`src/rtl/avalon_button_led_pio_if.sv`:
```
// Avalon-MM register-bus bundle between the HPS lightweight bridge (master)
// and the button/LED PIO responder (slave).
interface avalon_button_led_pio_if;
    logic [1:0]  avs_address;
    logic        avs_read;
    logic        avs_write;
    logic [31:0] avs_writedata;
    logic [31:0] avs_readdata;

    modport master (
        output avs_address,
        output avs_read,
        output avs_write,
        output avs_writedata,
        input  avs_readdata
    );

    modport slave (
        input  avs_address,
        input  avs_read,
        input  avs_write,
        input  avs_writedata,
        output avs_readdata
    );
endinterface

```
`src/rtl/avalon_button_led_pio.sv`:
```
// Avalon-MM responder: debounced push-buttons with sticky press capture and
// maskable level interrupt, plus a software-driven LED register.
module avalon_button_led_pio #(
    parameter int unsigned BTN_WIDTH       = 4,
    parameter int unsigned LED_WIDTH       = 10,
    parameter int unsigned DEBOUNCE_CYCLES = 50000
) (
    input  logic                   clk,
    input  logic                   reset_n,
    avalon_button_led_pio_if.slave avs,
    output logic                   irq,
    input  logic [BTN_WIDTH-1:0]   btn_n_in,
    output logic [LED_WIDTH-1:0]   led_out
);

    localparam int unsigned     CntW    = (DEBOUNCE_CYCLES > 2) ? $clog2(DEBOUNCE_CYCLES) : 1;
    localparam logic [CntW-1:0] CntLast = CntW'(DEBOUNCE_CYCLES - 1);

    localparam logic [1:0] AddrData = 2'd0;
    localparam logic [1:0] AddrLed  = 2'd1;
    localparam logic [1:0] AddrMask = 2'd2;
    localparam logic [1:0] AddrEdge = 2'd3;

    // ------------------------------------------------------------------
    // Two-flop synchronizer; presets to released so reset never fakes a press
    // ------------------------------------------------------------------
    logic [BTN_WIDTH-1:0] sync1_q;
    logic [BTN_WIDTH-1:0] sync2_q;
    logic [BTN_WIDTH-1:0] btn_sync;

    always_ff @(posedge clk or negedge reset_n) begin
        if (!reset_n) begin
            sync1_q <= '1;
            sync2_q <= '1;
        end else begin
            sync1_q <= btn_n_in;
            sync2_q <= sync1_q;
        end
    end

    assign btn_sync = ~sync2_q;

    // ------------------------------------------------------------------
    // Per-bit debouncer: accept a change only after it is seen for
    // DEBOUNCE_CYCLES consecutive cycles
    // ------------------------------------------------------------------
    logic [CntW-1:0]      cnt_q [BTN_WIDTH];
    logic [CntW-1:0]      cnt_d [BTN_WIDTH];
    logic [BTN_WIDTH-1:0] db_q;
    logic [BTN_WIDTH-1:0] db_d;
    logic [BTN_WIDTH-1:0] db_prev_q;
    logic [BTN_WIDTH-1:0] press;

    always_comb begin
        db_d = db_q;
        for (int i = 0; i < BTN_WIDTH; i++) begin
            cnt_d[i] = '0;
            if (btn_sync[i] != db_q[i]) begin
                if (cnt_q[i] == CntLast) begin
                    db_d[i] = ~db_q[i];
                end else begin
                    cnt_d[i] = cnt_q[i] + CntW'(1);
                end
            end
        end
    end

    always_ff @(posedge clk or negedge reset_n) begin
        if (!reset_n) begin
            for (int i = 0; i < BTN_WIDTH; i++) begin
                cnt_q[i] <= '0;
            end
            db_q      <= '0;
            db_prev_q <= '0;
        end else begin
            for (int i = 0; i < BTN_WIDTH; i++) begin
                cnt_q[i] <= cnt_d[i];
            end
            db_q      <= db_d;
            db_prev_q <= db_q;
        end
    end

    assign press = db_q & ~db_prev_q;

    // ------------------------------------------------------------------
    // Register file
    // ------------------------------------------------------------------
    logic                 wr_led;
    logic                 wr_mask;
    logic                 wr_edge;
    logic [LED_WIDTH-1:0] led_q;
    logic [LED_WIDTH-1:0] led_d;
    logic [BTN_WIDTH-1:0] mask_q;
    logic [BTN_WIDTH-1:0] mask_d;
    logic [BTN_WIDTH-1:0] edge_q;
    logic [BTN_WIDTH-1:0] edge_d;
    logic [BTN_WIDTH-1:0] edge_clr;
    logic                 irq_q;
    logic                 irq_d;
    logic [31:0]          rdata_mux;
    logic [31:0]          readdata_q;
    logic [31:0]          readdata_d;
    logic                 unused_wdata;

    assign wr_led  = avs.avs_write && (avs.avs_address == AddrLed);
    assign wr_mask = avs.avs_write && (avs.avs_address == AddrMask);
    assign wr_edge = avs.avs_write && (avs.avs_address == AddrEdge);

    assign unused_wdata = ^avs.avs_writedata;

    always_comb begin
        led_d    = led_q;
        mask_d   = mask_q;
        edge_clr = '0;
        if (wr_led) begin
            led_d = avs.avs_writedata[LED_WIDTH-1:0];
        end
        if (wr_mask) begin
            mask_d = avs.avs_writedata[BTN_WIDTH-1:0];
        end
        if (wr_edge) begin
            edge_clr = avs.avs_writedata[BTN_WIDTH-1:0];
        end
        // A press arriving with a clear of the same bit keeps the bit set
        edge_d = (edge_q & ~edge_clr) | press;
        irq_d  = |(edge_q & mask_q);
    end

    // Read mux sees pre-write register values, so read-during-write
    // returns the old contents
    always_comb begin
        rdata_mux = '0;
        unique case (avs.avs_address)
            AddrData: rdata_mux[BTN_WIDTH-1:0] = db_q;
            AddrLed:  rdata_mux[LED_WIDTH-1:0] = led_q;
            AddrMask: rdata_mux[BTN_WIDTH-1:0] = mask_q;
            AddrEdge: rdata_mux[BTN_WIDTH-1:0] = edge_q;
            default:  rdata_mux = '0;
        endcase
        readdata_d = avs.avs_read ? rdata_mux : readdata_q;
    end

    always_ff @(posedge clk or negedge reset_n) begin
        if (!reset_n) begin
            led_q      <= '0;
            mask_q     <= '0;
            edge_q     <= '0;
            irq_q      <= 1'b0;
            readdata_q <= '0;
        end else begin
            led_q      <= led_d;
            mask_q     <= mask_d;
            edge_q     <= edge_d;
            irq_q      <= irq_d;
            readdata_q <= readdata_d;
        end
    end

    assign avs.avs_readdata = readdata_q;
    assign irq              = irq_q;
    assign led_out          = led_q;

endmodule

```
`src/flat_wrapper.sv`:
```
// flat-port wrapper written by rule: the top's interface ports become plain ports
module avalon_button_led_pio_flat 
#(
    parameter int unsigned BTN_WIDTH       = 4,
    parameter int unsigned LED_WIDTH       = 10,
    parameter int unsigned DEBOUNCE_CYCLES = 50000
)
  (clk, reset_n, irq, btn_n_in, led_out, avs_avs_address, avs_avs_read, avs_avs_write, avs_avs_writedata, avs_avs_readdata);
  avalon_button_led_pio_if avs_i ();
  input  logic clk;
  input  logic reset_n;
  output logic irq;
  input  logic [BTN_WIDTH-1:0] btn_n_in;
  output logic [LED_WIDTH-1:0] led_out;
  input wire logic [$bits(avs_i.avs_address)-1:0] avs_avs_address;
  input wire logic [$bits(avs_i.avs_read)-1:0] avs_avs_read;
  input wire logic [$bits(avs_i.avs_write)-1:0] avs_avs_write;
  input wire logic [$bits(avs_i.avs_writedata)-1:0] avs_avs_writedata;
  output wire logic [$bits(avs_i.avs_readdata)-1:0] avs_avs_readdata;
  assign avs_i.avs_address = avs_avs_address;
  assign avs_i.avs_read = avs_avs_read;
  assign avs_i.avs_write = avs_avs_write;
  assign avs_i.avs_writedata = avs_avs_writedata;
  assign avs_avs_readdata = avs_i.avs_readdata;
  avalon_button_led_pio #(.BTN_WIDTH(BTN_WIDTH), .LED_WIDTH(LED_WIDTH), .DEBOUNCE_CYCLES(DEBOUNCE_CYCLES)) u_core (.clk(clk), .reset_n(reset_n), .avs(avs_i), .irq(irq), .btn_n_in(btn_n_in), .led_out(led_out));
endmodule
```
`config.mk`:
```
export PLATFORM = ihp-sg13g2
export DESIGN_NAME = avalon_button_led_pio_flat
export DESIGN_NICKNAME = d
export VERILOG_FILES = /design/src/rtl/avalon_button_led_pio_if.sv /design/src/rtl/avalon_button_led_pio.sv /design/src/flat_wrapper.sv
export SDC_FILE = /design/constraint.sdc
export NUM_CORES = 1
export LEC_CHECK = 0
export ABC_AREA = 0
export BUFFER_PORTS_ARGS = -buffer_cell sg13g2_buf_4
export CORE_AREA = 25 25 191 194
export CTS_BUF_LIST = sg13g2_buf_8
export CTS_CLUSTER_DIAMETER = 40
export DETAILED_ROUTE_END_ITERATION = 10
export DIE_AREA = 0 0 216 219
export HOLD_SLACK_MARGIN = 0.15
export SLEW_MARGIN = 20
export SYNTH_ARGS = -nofsm -noshare
export SYNTH_HDL_FRONTEND = slang
export SYNTH_SLANG_ARGS = --single-unit
```
`constraint.sdc`:
```
create_clock -name clk -period 1.2 [get_ports clk]
set_clock_uncertainty 0.2 [all_clocks]
set_input_delay 0.06 -clock clk [delete_from_list [all_inputs] [get_ports clk]]
set_output_delay 0.06 -clock clk [all_outputs]
set_load 0.01 [all_outputs]
```
==> metrics.md, run 1 <==
| Metric | Value |
|---|---|
| Outcome | `complete, but fails checks` |
| Failing checks | `fanout limit, setup timing` |
| DRT Metal2 WL | `9900 µm` |
| Remaining global-route overflow | `0` |
| Final Wtd Congestion | `0.515` |
| Vias in the first global route | `around 4.2k` |
| Synth unique cells | `31` |
| Largest cells by area after synthesis | `dfrbpq_1, xnor2_1, nor2_1` |
| #FFs+latches synth | `109` |
| Worst-margin pin slew | `254 ps` |
| Share of cells above drive strength 1 | `0.173` |
| Worst setup EP type | `register` |
| Hold Path Origin | `u_core.avs.avs_readdata[0]` |
| Relative slew slack | `0.899` |
| Area growth from synthesis to layout | `29.8%` |
| Pre-antenna DRT Iters | `4` |
| Bufs on Longest Clock Path | `2` |
| Metal4 WL | `between 300 and 400 µm` |
| Worst vdd rail ir drop | `13.6 mV` |
| Int Power | `between 6 and 7 mW` |
| Most frequent cells in the layout | `dfrbpq_1, dlygate4sd3_1, buf_1, nor2_1, buf_4` |
| DP Wirelength | `12200 µm` |
| Max-cap violations | `0` |
| PnR worst setup slack | `-0.819 ps` |
| First-pass GRT wire length | `26500 µm` |
| Req. time, crit path | `1110 ps` |
| DRC | `0` |
| Critical R2R Launch | `u_core.cnt_q[6]` |
| RSZ-0062 raised after global routing | `true` |
| Crit path max fanout | `4` |
| Starting density of the core | `0.345` |
| Share of the synthesized area in the top cell type | `0.564` |
| Final design area excluding fillers | `12300 µm²` |
| Switching share of total power | `0.152` |
| Clock network fraction of total power | `0.240` |
| Routed WL | `roughly 17000 µm` |
| GRT Util Overall | `0.0471` |
| Antenna cells | `0` |
| Core ar. | `27500 µm²` |
| Total CTS buffers | `17` |
| Worst setup path start | `u_core.cnt_q[6]` |
| Die W | `216 µm` |
| Initial antenna violation count | `0` |
| Avg WL per Cell | `23.8 µm` |
| Tmin final | `1200 ps` |
| Flop pwr share | `0.664` |
| Htree depth | `4` |
| Port bufs | `40` |
| Syn avg cell area | `18.8 µm²` |
| Max frequency | `833 MHz` |
| Pleak | `1030 nW` |
| Root Driver | `buf_8` |
| Final Slew Violations | `0` |
| Power per cell area | `approximately 640 nW/µm²` |
| Largest net degree at the start of global routing | `17` |
| Sink Count | `109` |
| Vias per cell | `roughly 5.7` |
| FP Rows | `44` |
| Tap cell count | `0` |
| Die ar. | `47300 µm²` |
| Synth area leader | `dfrbpq_1` |
| Cell area after synthesis | `approximately 9500 µm²` |
| Setup violations, final | `1` |
| CTS tree | `done` |
| Fin nets | `750` |
| Cell count after synthesis | `approximately 500` |
| Final setup TNS | `-0.819 ps` |
| Hold Vio Cnt, Final | `0` |
| Synth warnings | `1` |
| DRT iter0 DRCs | `185` |
| Most common cell after layout, fill and taps aside | `dfrbpq_1` |
| Fin util | `0.447` |
| Cell Area, Placed | `slightly above 10000 µm²` |
| Combinational Power Share | `0.097` |
| Die height | `219 µm` |
| Clk slew on worst S/H paths | `30 ps` |
| Startpoint Class | `register` |
| Hold Crit Class | `reg2reg` |
| Metal3 wire length | `6650 µm` |
| Sequential fraction of the synthesis area | `0.564` |
| CP arrival | `around 1100 ps` |
| Vias | `4045` |
| Critical path class | `reg2reg` |
| Top Ports | `85` |
| Fill cells | `approximately 1.6k` |
| P_sw | `around 1.2 mW` |
| DRT antenna net count | `0` |
| Clock Latency Late Sink | `230 ps` |
| Max-fanout violation count | `1` |
| Period utilization | `1.00` |
==> per-layer routing <==
layer   global-route usage  vias up  share of wire
Metal1                   -     2128              -
Metal2               0.127     1856           0.59
Metal3              0.0679       61           0.39
Metal4                   0        0          0.021
Metal5                   0        -              0
==> final timing paths <==
path,cells after the start,to,slack (ps)
setup / recovery,6,u_core.cnt_q[15],-0.8
hold / removal,1,u_core.avs.avs_readdata[0],130
setup reg to reg,6,u_core.cnt_q[15],-0.8
hold reg to reg,1,u_core.avs.avs_readdata[0],130
max in group asynchronous,4,u_core.cnt_q[27],180
min in group asynchronous,2,u_core.led_out[3],220
==> sequential cells by signal (all words and copies together), names as in the netlist <==
signal and count:
u_core.avs.avs_readdata 10, u_core.sync1_q 4, u_core.db_prev_q 4, u_core.led_out 10, u_core.db_q 4, u_core.edge_q 4, u_core.sync2_q 4, u_core.cnt_q 64
u_core.mask_q 4, u_core.irq 1
==> worst max-delay path, cell delays in order, from the launching register on <==
cell and delay, ps:
dfrbpq_1 190, buf_1 110, nand2b_1 60, or4_1 210
o21ai_1 130, buf_2 140, a21oi_1 40
==> cells by family after synthesis <==
family | after synthesis | share of synthesized area
AO/OA/AOI/OAI | 34 | 0.0355
AND/OR/NAND/NOR | 192 | 0.182
XOR/XNOR | 59 | 0.0905
other | 1 | 0.000767
buffers and inverters | 87 | 0.0763
multiplexers | 22 | 0.0506
flip-flops | 109 | 0.564
==> layout make-up <==
class,instances,area [µm²],area share
Sequential cell,109,5340,0.435
Tie cell,22,160,0.0130
Clock buffer,17,401,0.0326
Clock inverter,3,16.3,0.00133
Inverter,31,169,0.0137
Timing Repair Buffer,220,2650,0.216
Multi-Input combinational cell,307,3540,0.288
==> power groups by stage <==
| stage | sequential, mW | clock (mW) | combinational (mW) |
|---|---|---|---|
| after CTS | 5.20 | 1.93 | 0.715 |
| after detailed placement | 5.25 | 0 | 0.494 |
| after floorplan | 5.26 | 0 | 0.213 |
| after global placement | 5.25 | 0 | 0.483 |
| final | 5.20 | 1.88 | 0.758 |
| after global routing | 5.21 | 2.05 | 0.823 |
==> repair_timing <==
action                                  CTS  global route
endpoints found under the setup margin   12            44
gates resized for setup                   6            39
pin swaps                                 3            37
hold endpoints to repair                 83             8
setup buffers                             0             7
hold buffers                             67            10
==> cells in the mapped netlist <==
cell type / n
nor2b_1: 1
dfrbpq_1: 109
nand3_1: 19
xor2_1: 18
inv_1: 31
nand2b_1: 4
nor3_1: 11
nor2_1: 66
tielo: 1
buf_2: 12
or2_1: 10
buf_4: 6
mux4_1: 4
mux2_1: 18
buf_1: 33
a21oi_1: 2
a21o_1: 2
a22oi_1: 2
nand2_1: 31
or3_1: 4
or2_2: 1
and4_1: 5
o21ai_1: 25
nand4_1: 17
nand2_2: 1
xnor2_1: 41
nor4_1: 14
nor4_2: 2
or4_1: 6
buf_8: 5
a21oi_2: 3
==> per-stage QoR <==
stage               total power, mW  cells  hold slack [ps]  worst slack (ps)
floorplan                      5.47    525            -89.2             -1.41
finish                         7.83    709              134            -0.819
CTS                            7.84    693            -6.84             -17.8
detailed placement             5.75    606            -12.8             -21.2
global route                   8.08    709              154             -94.7
global placement               5.73    606            -14.8              3.27
Note: power is estimated with default switching activity, not from simulation.
==> inputs of run 2 (changes only) <==
- SKIP_CTS_REPAIR_TIMING: unset -> 1
==> run 2 against run 1 <==
The flow still finishes with violations (fanout limit, setup timing). Fmax down 3.2%. Global-route usage decreased by 0.28 points. First-iteration DRC count is 21% lower. Hold slack lost 130 ps. Total power is 0.80% lower.
==> metrics.md, run 2 (synthesis results as in run 1) <==
| Metric | Value |
|---|---|
| Vias | `3951 (was 4045)` |
| Worst vdd rail ir drop | `7.43 mV (was 13.6 mV)` |
| Sink Count | `109 (unchanged)` |
| Hold Crit Class | `in2reg (was reg2reg)` |
| Fin util | `0.434 (was 0.447)` |
| Power per cell area | `652 nW/µm² (was 638 nW/µm²)` |
| Tap cell count | `0 (unchanged)` |
| Biggest register | `u_core.cnt_q (unchanged)` |
| Clock network fraction of total power | `0.242 (was 0.240)` |
| Startpoint Class | `register (unchanged)` |
| Final Wtd Congestion | `0.515 (unchanged)` |
| Bufs on Longest Clock Path | `2 (unchanged)` |
| Relative slew slack | `0.898 (was 0.899)` |
| Remaining global-route overflow | `0 (unchanged)` |
| Setup violations, final | `2 (was 1)` |
| Share of cells above drive strength 1 | `0.179 (was 0.173)` |
| Post-Layout Cell Count | `687 (was 709)` |
| Largest net degree at the start of global routing | `17 (unchanged)` |
| Critical path class | `reg2reg (unchanged)` |
| Vias in the first global route | `3886 (was 4199)` |
| Most frequent cells in the layout | `dfrbpq_1, buf_1, dlygate4sd3_1, nor2_1, buf_4 (was dfrbpq_1, dlygate4sd3_1, buf_1, nor2_1, buf_4)` |
| Die W | `216 µm (unchanged)` |
| Pre-antenna DRT Iters | `4 (unchanged)` |
| PnR worst setup slack | `-41.1 ps (was -0.819 ps)` |
| Die height | `219 µm (unchanged)` |
| Pleak | `1050 nW (was 1030 nW)` |
| Worst-margin pin slew | `256 ps (was 254 ps)` |
| Worst setup EP type | `register (unchanged)` |
| Area growth from synthesis to layout | `26.0% (was 29.8%)` |
| Int Power | `6.59 mW (was 6.64 mW)` |
| Final design area excluding fillers | `11900 µm² (was 12300 µm²)` |
| Fill cells | `1610 (was 1587)` |
| DRT antenna net count | `0 (unchanged)` |
| Vias per cell | `5.75 (was 5.71)` |
| Placed Cells | `606 (unchanged)` |
| Root Driver | `buf_8 (unchanged)` |
| Top Ports | `85 (unchanged)` |
| Tmin final | `1240 ps (was 1200 ps)` |
| Cell Area, Placed | `10400 µm² (unchanged)` |
| DP Wirelength | `12200 µm (unchanged)` |
| Combinational Power Share | `0.089 (was 0.097)` |
| Antenna cells | `0 (unchanged)` |
| GRT Util Overall | `0.0443 (was 0.0471)` |
| Port bufs | `40 (unchanged)` |
| Sequential cell area | `5340 µm² (about the same)` |
| Multi-input logic area | `3560 µm² (was 3540 µm²)` |
| RSZ-0062 raised after global routing | `true (unchanged)` |
| Period utilization | `1.03 (was 1.00)` |
| Max-cap violations | `0 (unchanged)` |
| CTS tree | `done (unchanged)` |
| Req. time, crit path | `1120 ps (was 1110 ps)` |
| DRT iter0 DRCs | `147 (was 185)` |
| Max reg flops | `64 (unchanged)` |
| CP arrival | `1160 ps (was 1110 ps)` |
| Failing checks | `fanout limit, setup timing (unchanged)` |
| Core ar. | `27500 µm² (unchanged)` |
| Initial antenna violation count | `0 (unchanged)` |
| Die ar. | `47300 µm² (unchanged)` |
| Starting density of the core | `0.345 (unchanged)` |
| Most common cell after layout, fill and taps aside | `dfrbpq_1 (unchanged)` |
| First-pass GRT wire length | `24700 µm (was 26500 µm)` |
| Crit path max fanout | `4 (unchanged)` |
| DRC | `0 (unchanged)` |
| Final Slew Violations | `0 (unchanged)` |
| Switching share of total power | `0.152 (about the same)` |
| Avg WL per Cell | `24.0 µm (was 23.8 µm)` |
| Flop pwr share | `0.669 (was 0.664)` |
| Hold Vio Cnt, Final | `0 (unchanged)` |
| Outcome | `complete, but fails checks (unchanged)` |
| Max frequency | `806 MHz (was 833 MHz)` |
| Clk slew on worst S/H paths | `30 ps (about the same)` |
| Clock Latency Late Sink | `230 ps (about the same)` |
| Max-fanout violation count | `1 (unchanged)` |
| P_sw | `1.18 mW (was 1.19 mW)` |
| Routed WL | `16500 µm (was 16900 µm)` |
| Final Power | `7.77 mW (was 7.83 mW)` |
| FP Rows | `44 (unchanged)` |
| Fin nets | `728 (was 750)` |
| Total CTS buffers | `17 (unchanged)` |
| Htree depth | `4 (unchanged)` |
run 2: layer usage:
metal / up-vias / wire (µm) / track usage
Metal1: 2084 / - / -
Metal2: 1786 / 9640 / 0.119
Metal3: 81 / 6440 / 0.0646
Metal4: 0 / 415 / 0
Metal5: - / 0 / 0
run 2: worst paths after layout:
path | startpoint | to | slack, ps | cells past startpoint
min | avs_avs_address[1] | u_core.avs.avs_readdata[0] | 7 | 3
min reg2reg | u_core.db_prev_q[0] | u_core.edge_q[0] | 50 | 1
max in group asynchronous | reset_n | u_core.cnt_q[20] | 180 | 4
max reg2reg | u_core.cnt_q[8] | u_core.cnt_q[15] | -40 | 6
min in group asynchronous | reset_n | u_core.led_out[3] | 220 | 2
max | u_core.cnt_q[8] | u_core.cnt_q[15] | -40 | 6
run 2: worst max-delay path: stages (launching register included):
cell,delay (ps)
dfrbpq_1,230
nand4_1,180
buf_2,150
buf_1,80
nor3_1,100
a21o_1,140
a21oi_2,50
run 2: through the flow:
stage | setup WS (ps) | TNS (ps) | hold slack, ps
3_3_place_gp | 3.27 | 0 | -14.8
6_report | -41.1 | -42.6 | 6.57
2_1_floorplan | -1.41 | -1.41 | -89.2
5_1_grt | -96.1 | -1180 | -10.2
4_1_cts | -31.0 | -174 | -265
3_5_place_dp | -21.2 | -71.6 | -12.8
run 2: power groups by stage:
stage | clock [mW] | sequential (mW) | combinational [mW]
final | 1.88 | 5.20 | 0.692
after global routing | 2.05 | 5.21 | 0.752
after CTS | 1.93 | 5.20 | 0.497
after detailed placement | 0 | 5.25 | 0.494
after global placement | 0 | 5.25 | 0.483
after floorplan | 0 | 5.26 | 0.213
run 2: cell type report:
| type | count | area share |
|---|---|---|
| flip-flops and latches | 109 | 0.448 |
| multi-input cells | 307 | 0.298 |
| repair buffers | 198 | 0.191 |
| clock buffers | 17 | 0.0336 |
| inverters | 31 | 0.0141 |
| tie cells | 22 | 0.0134 |
| clock inverters | 3 | 0.00137 |
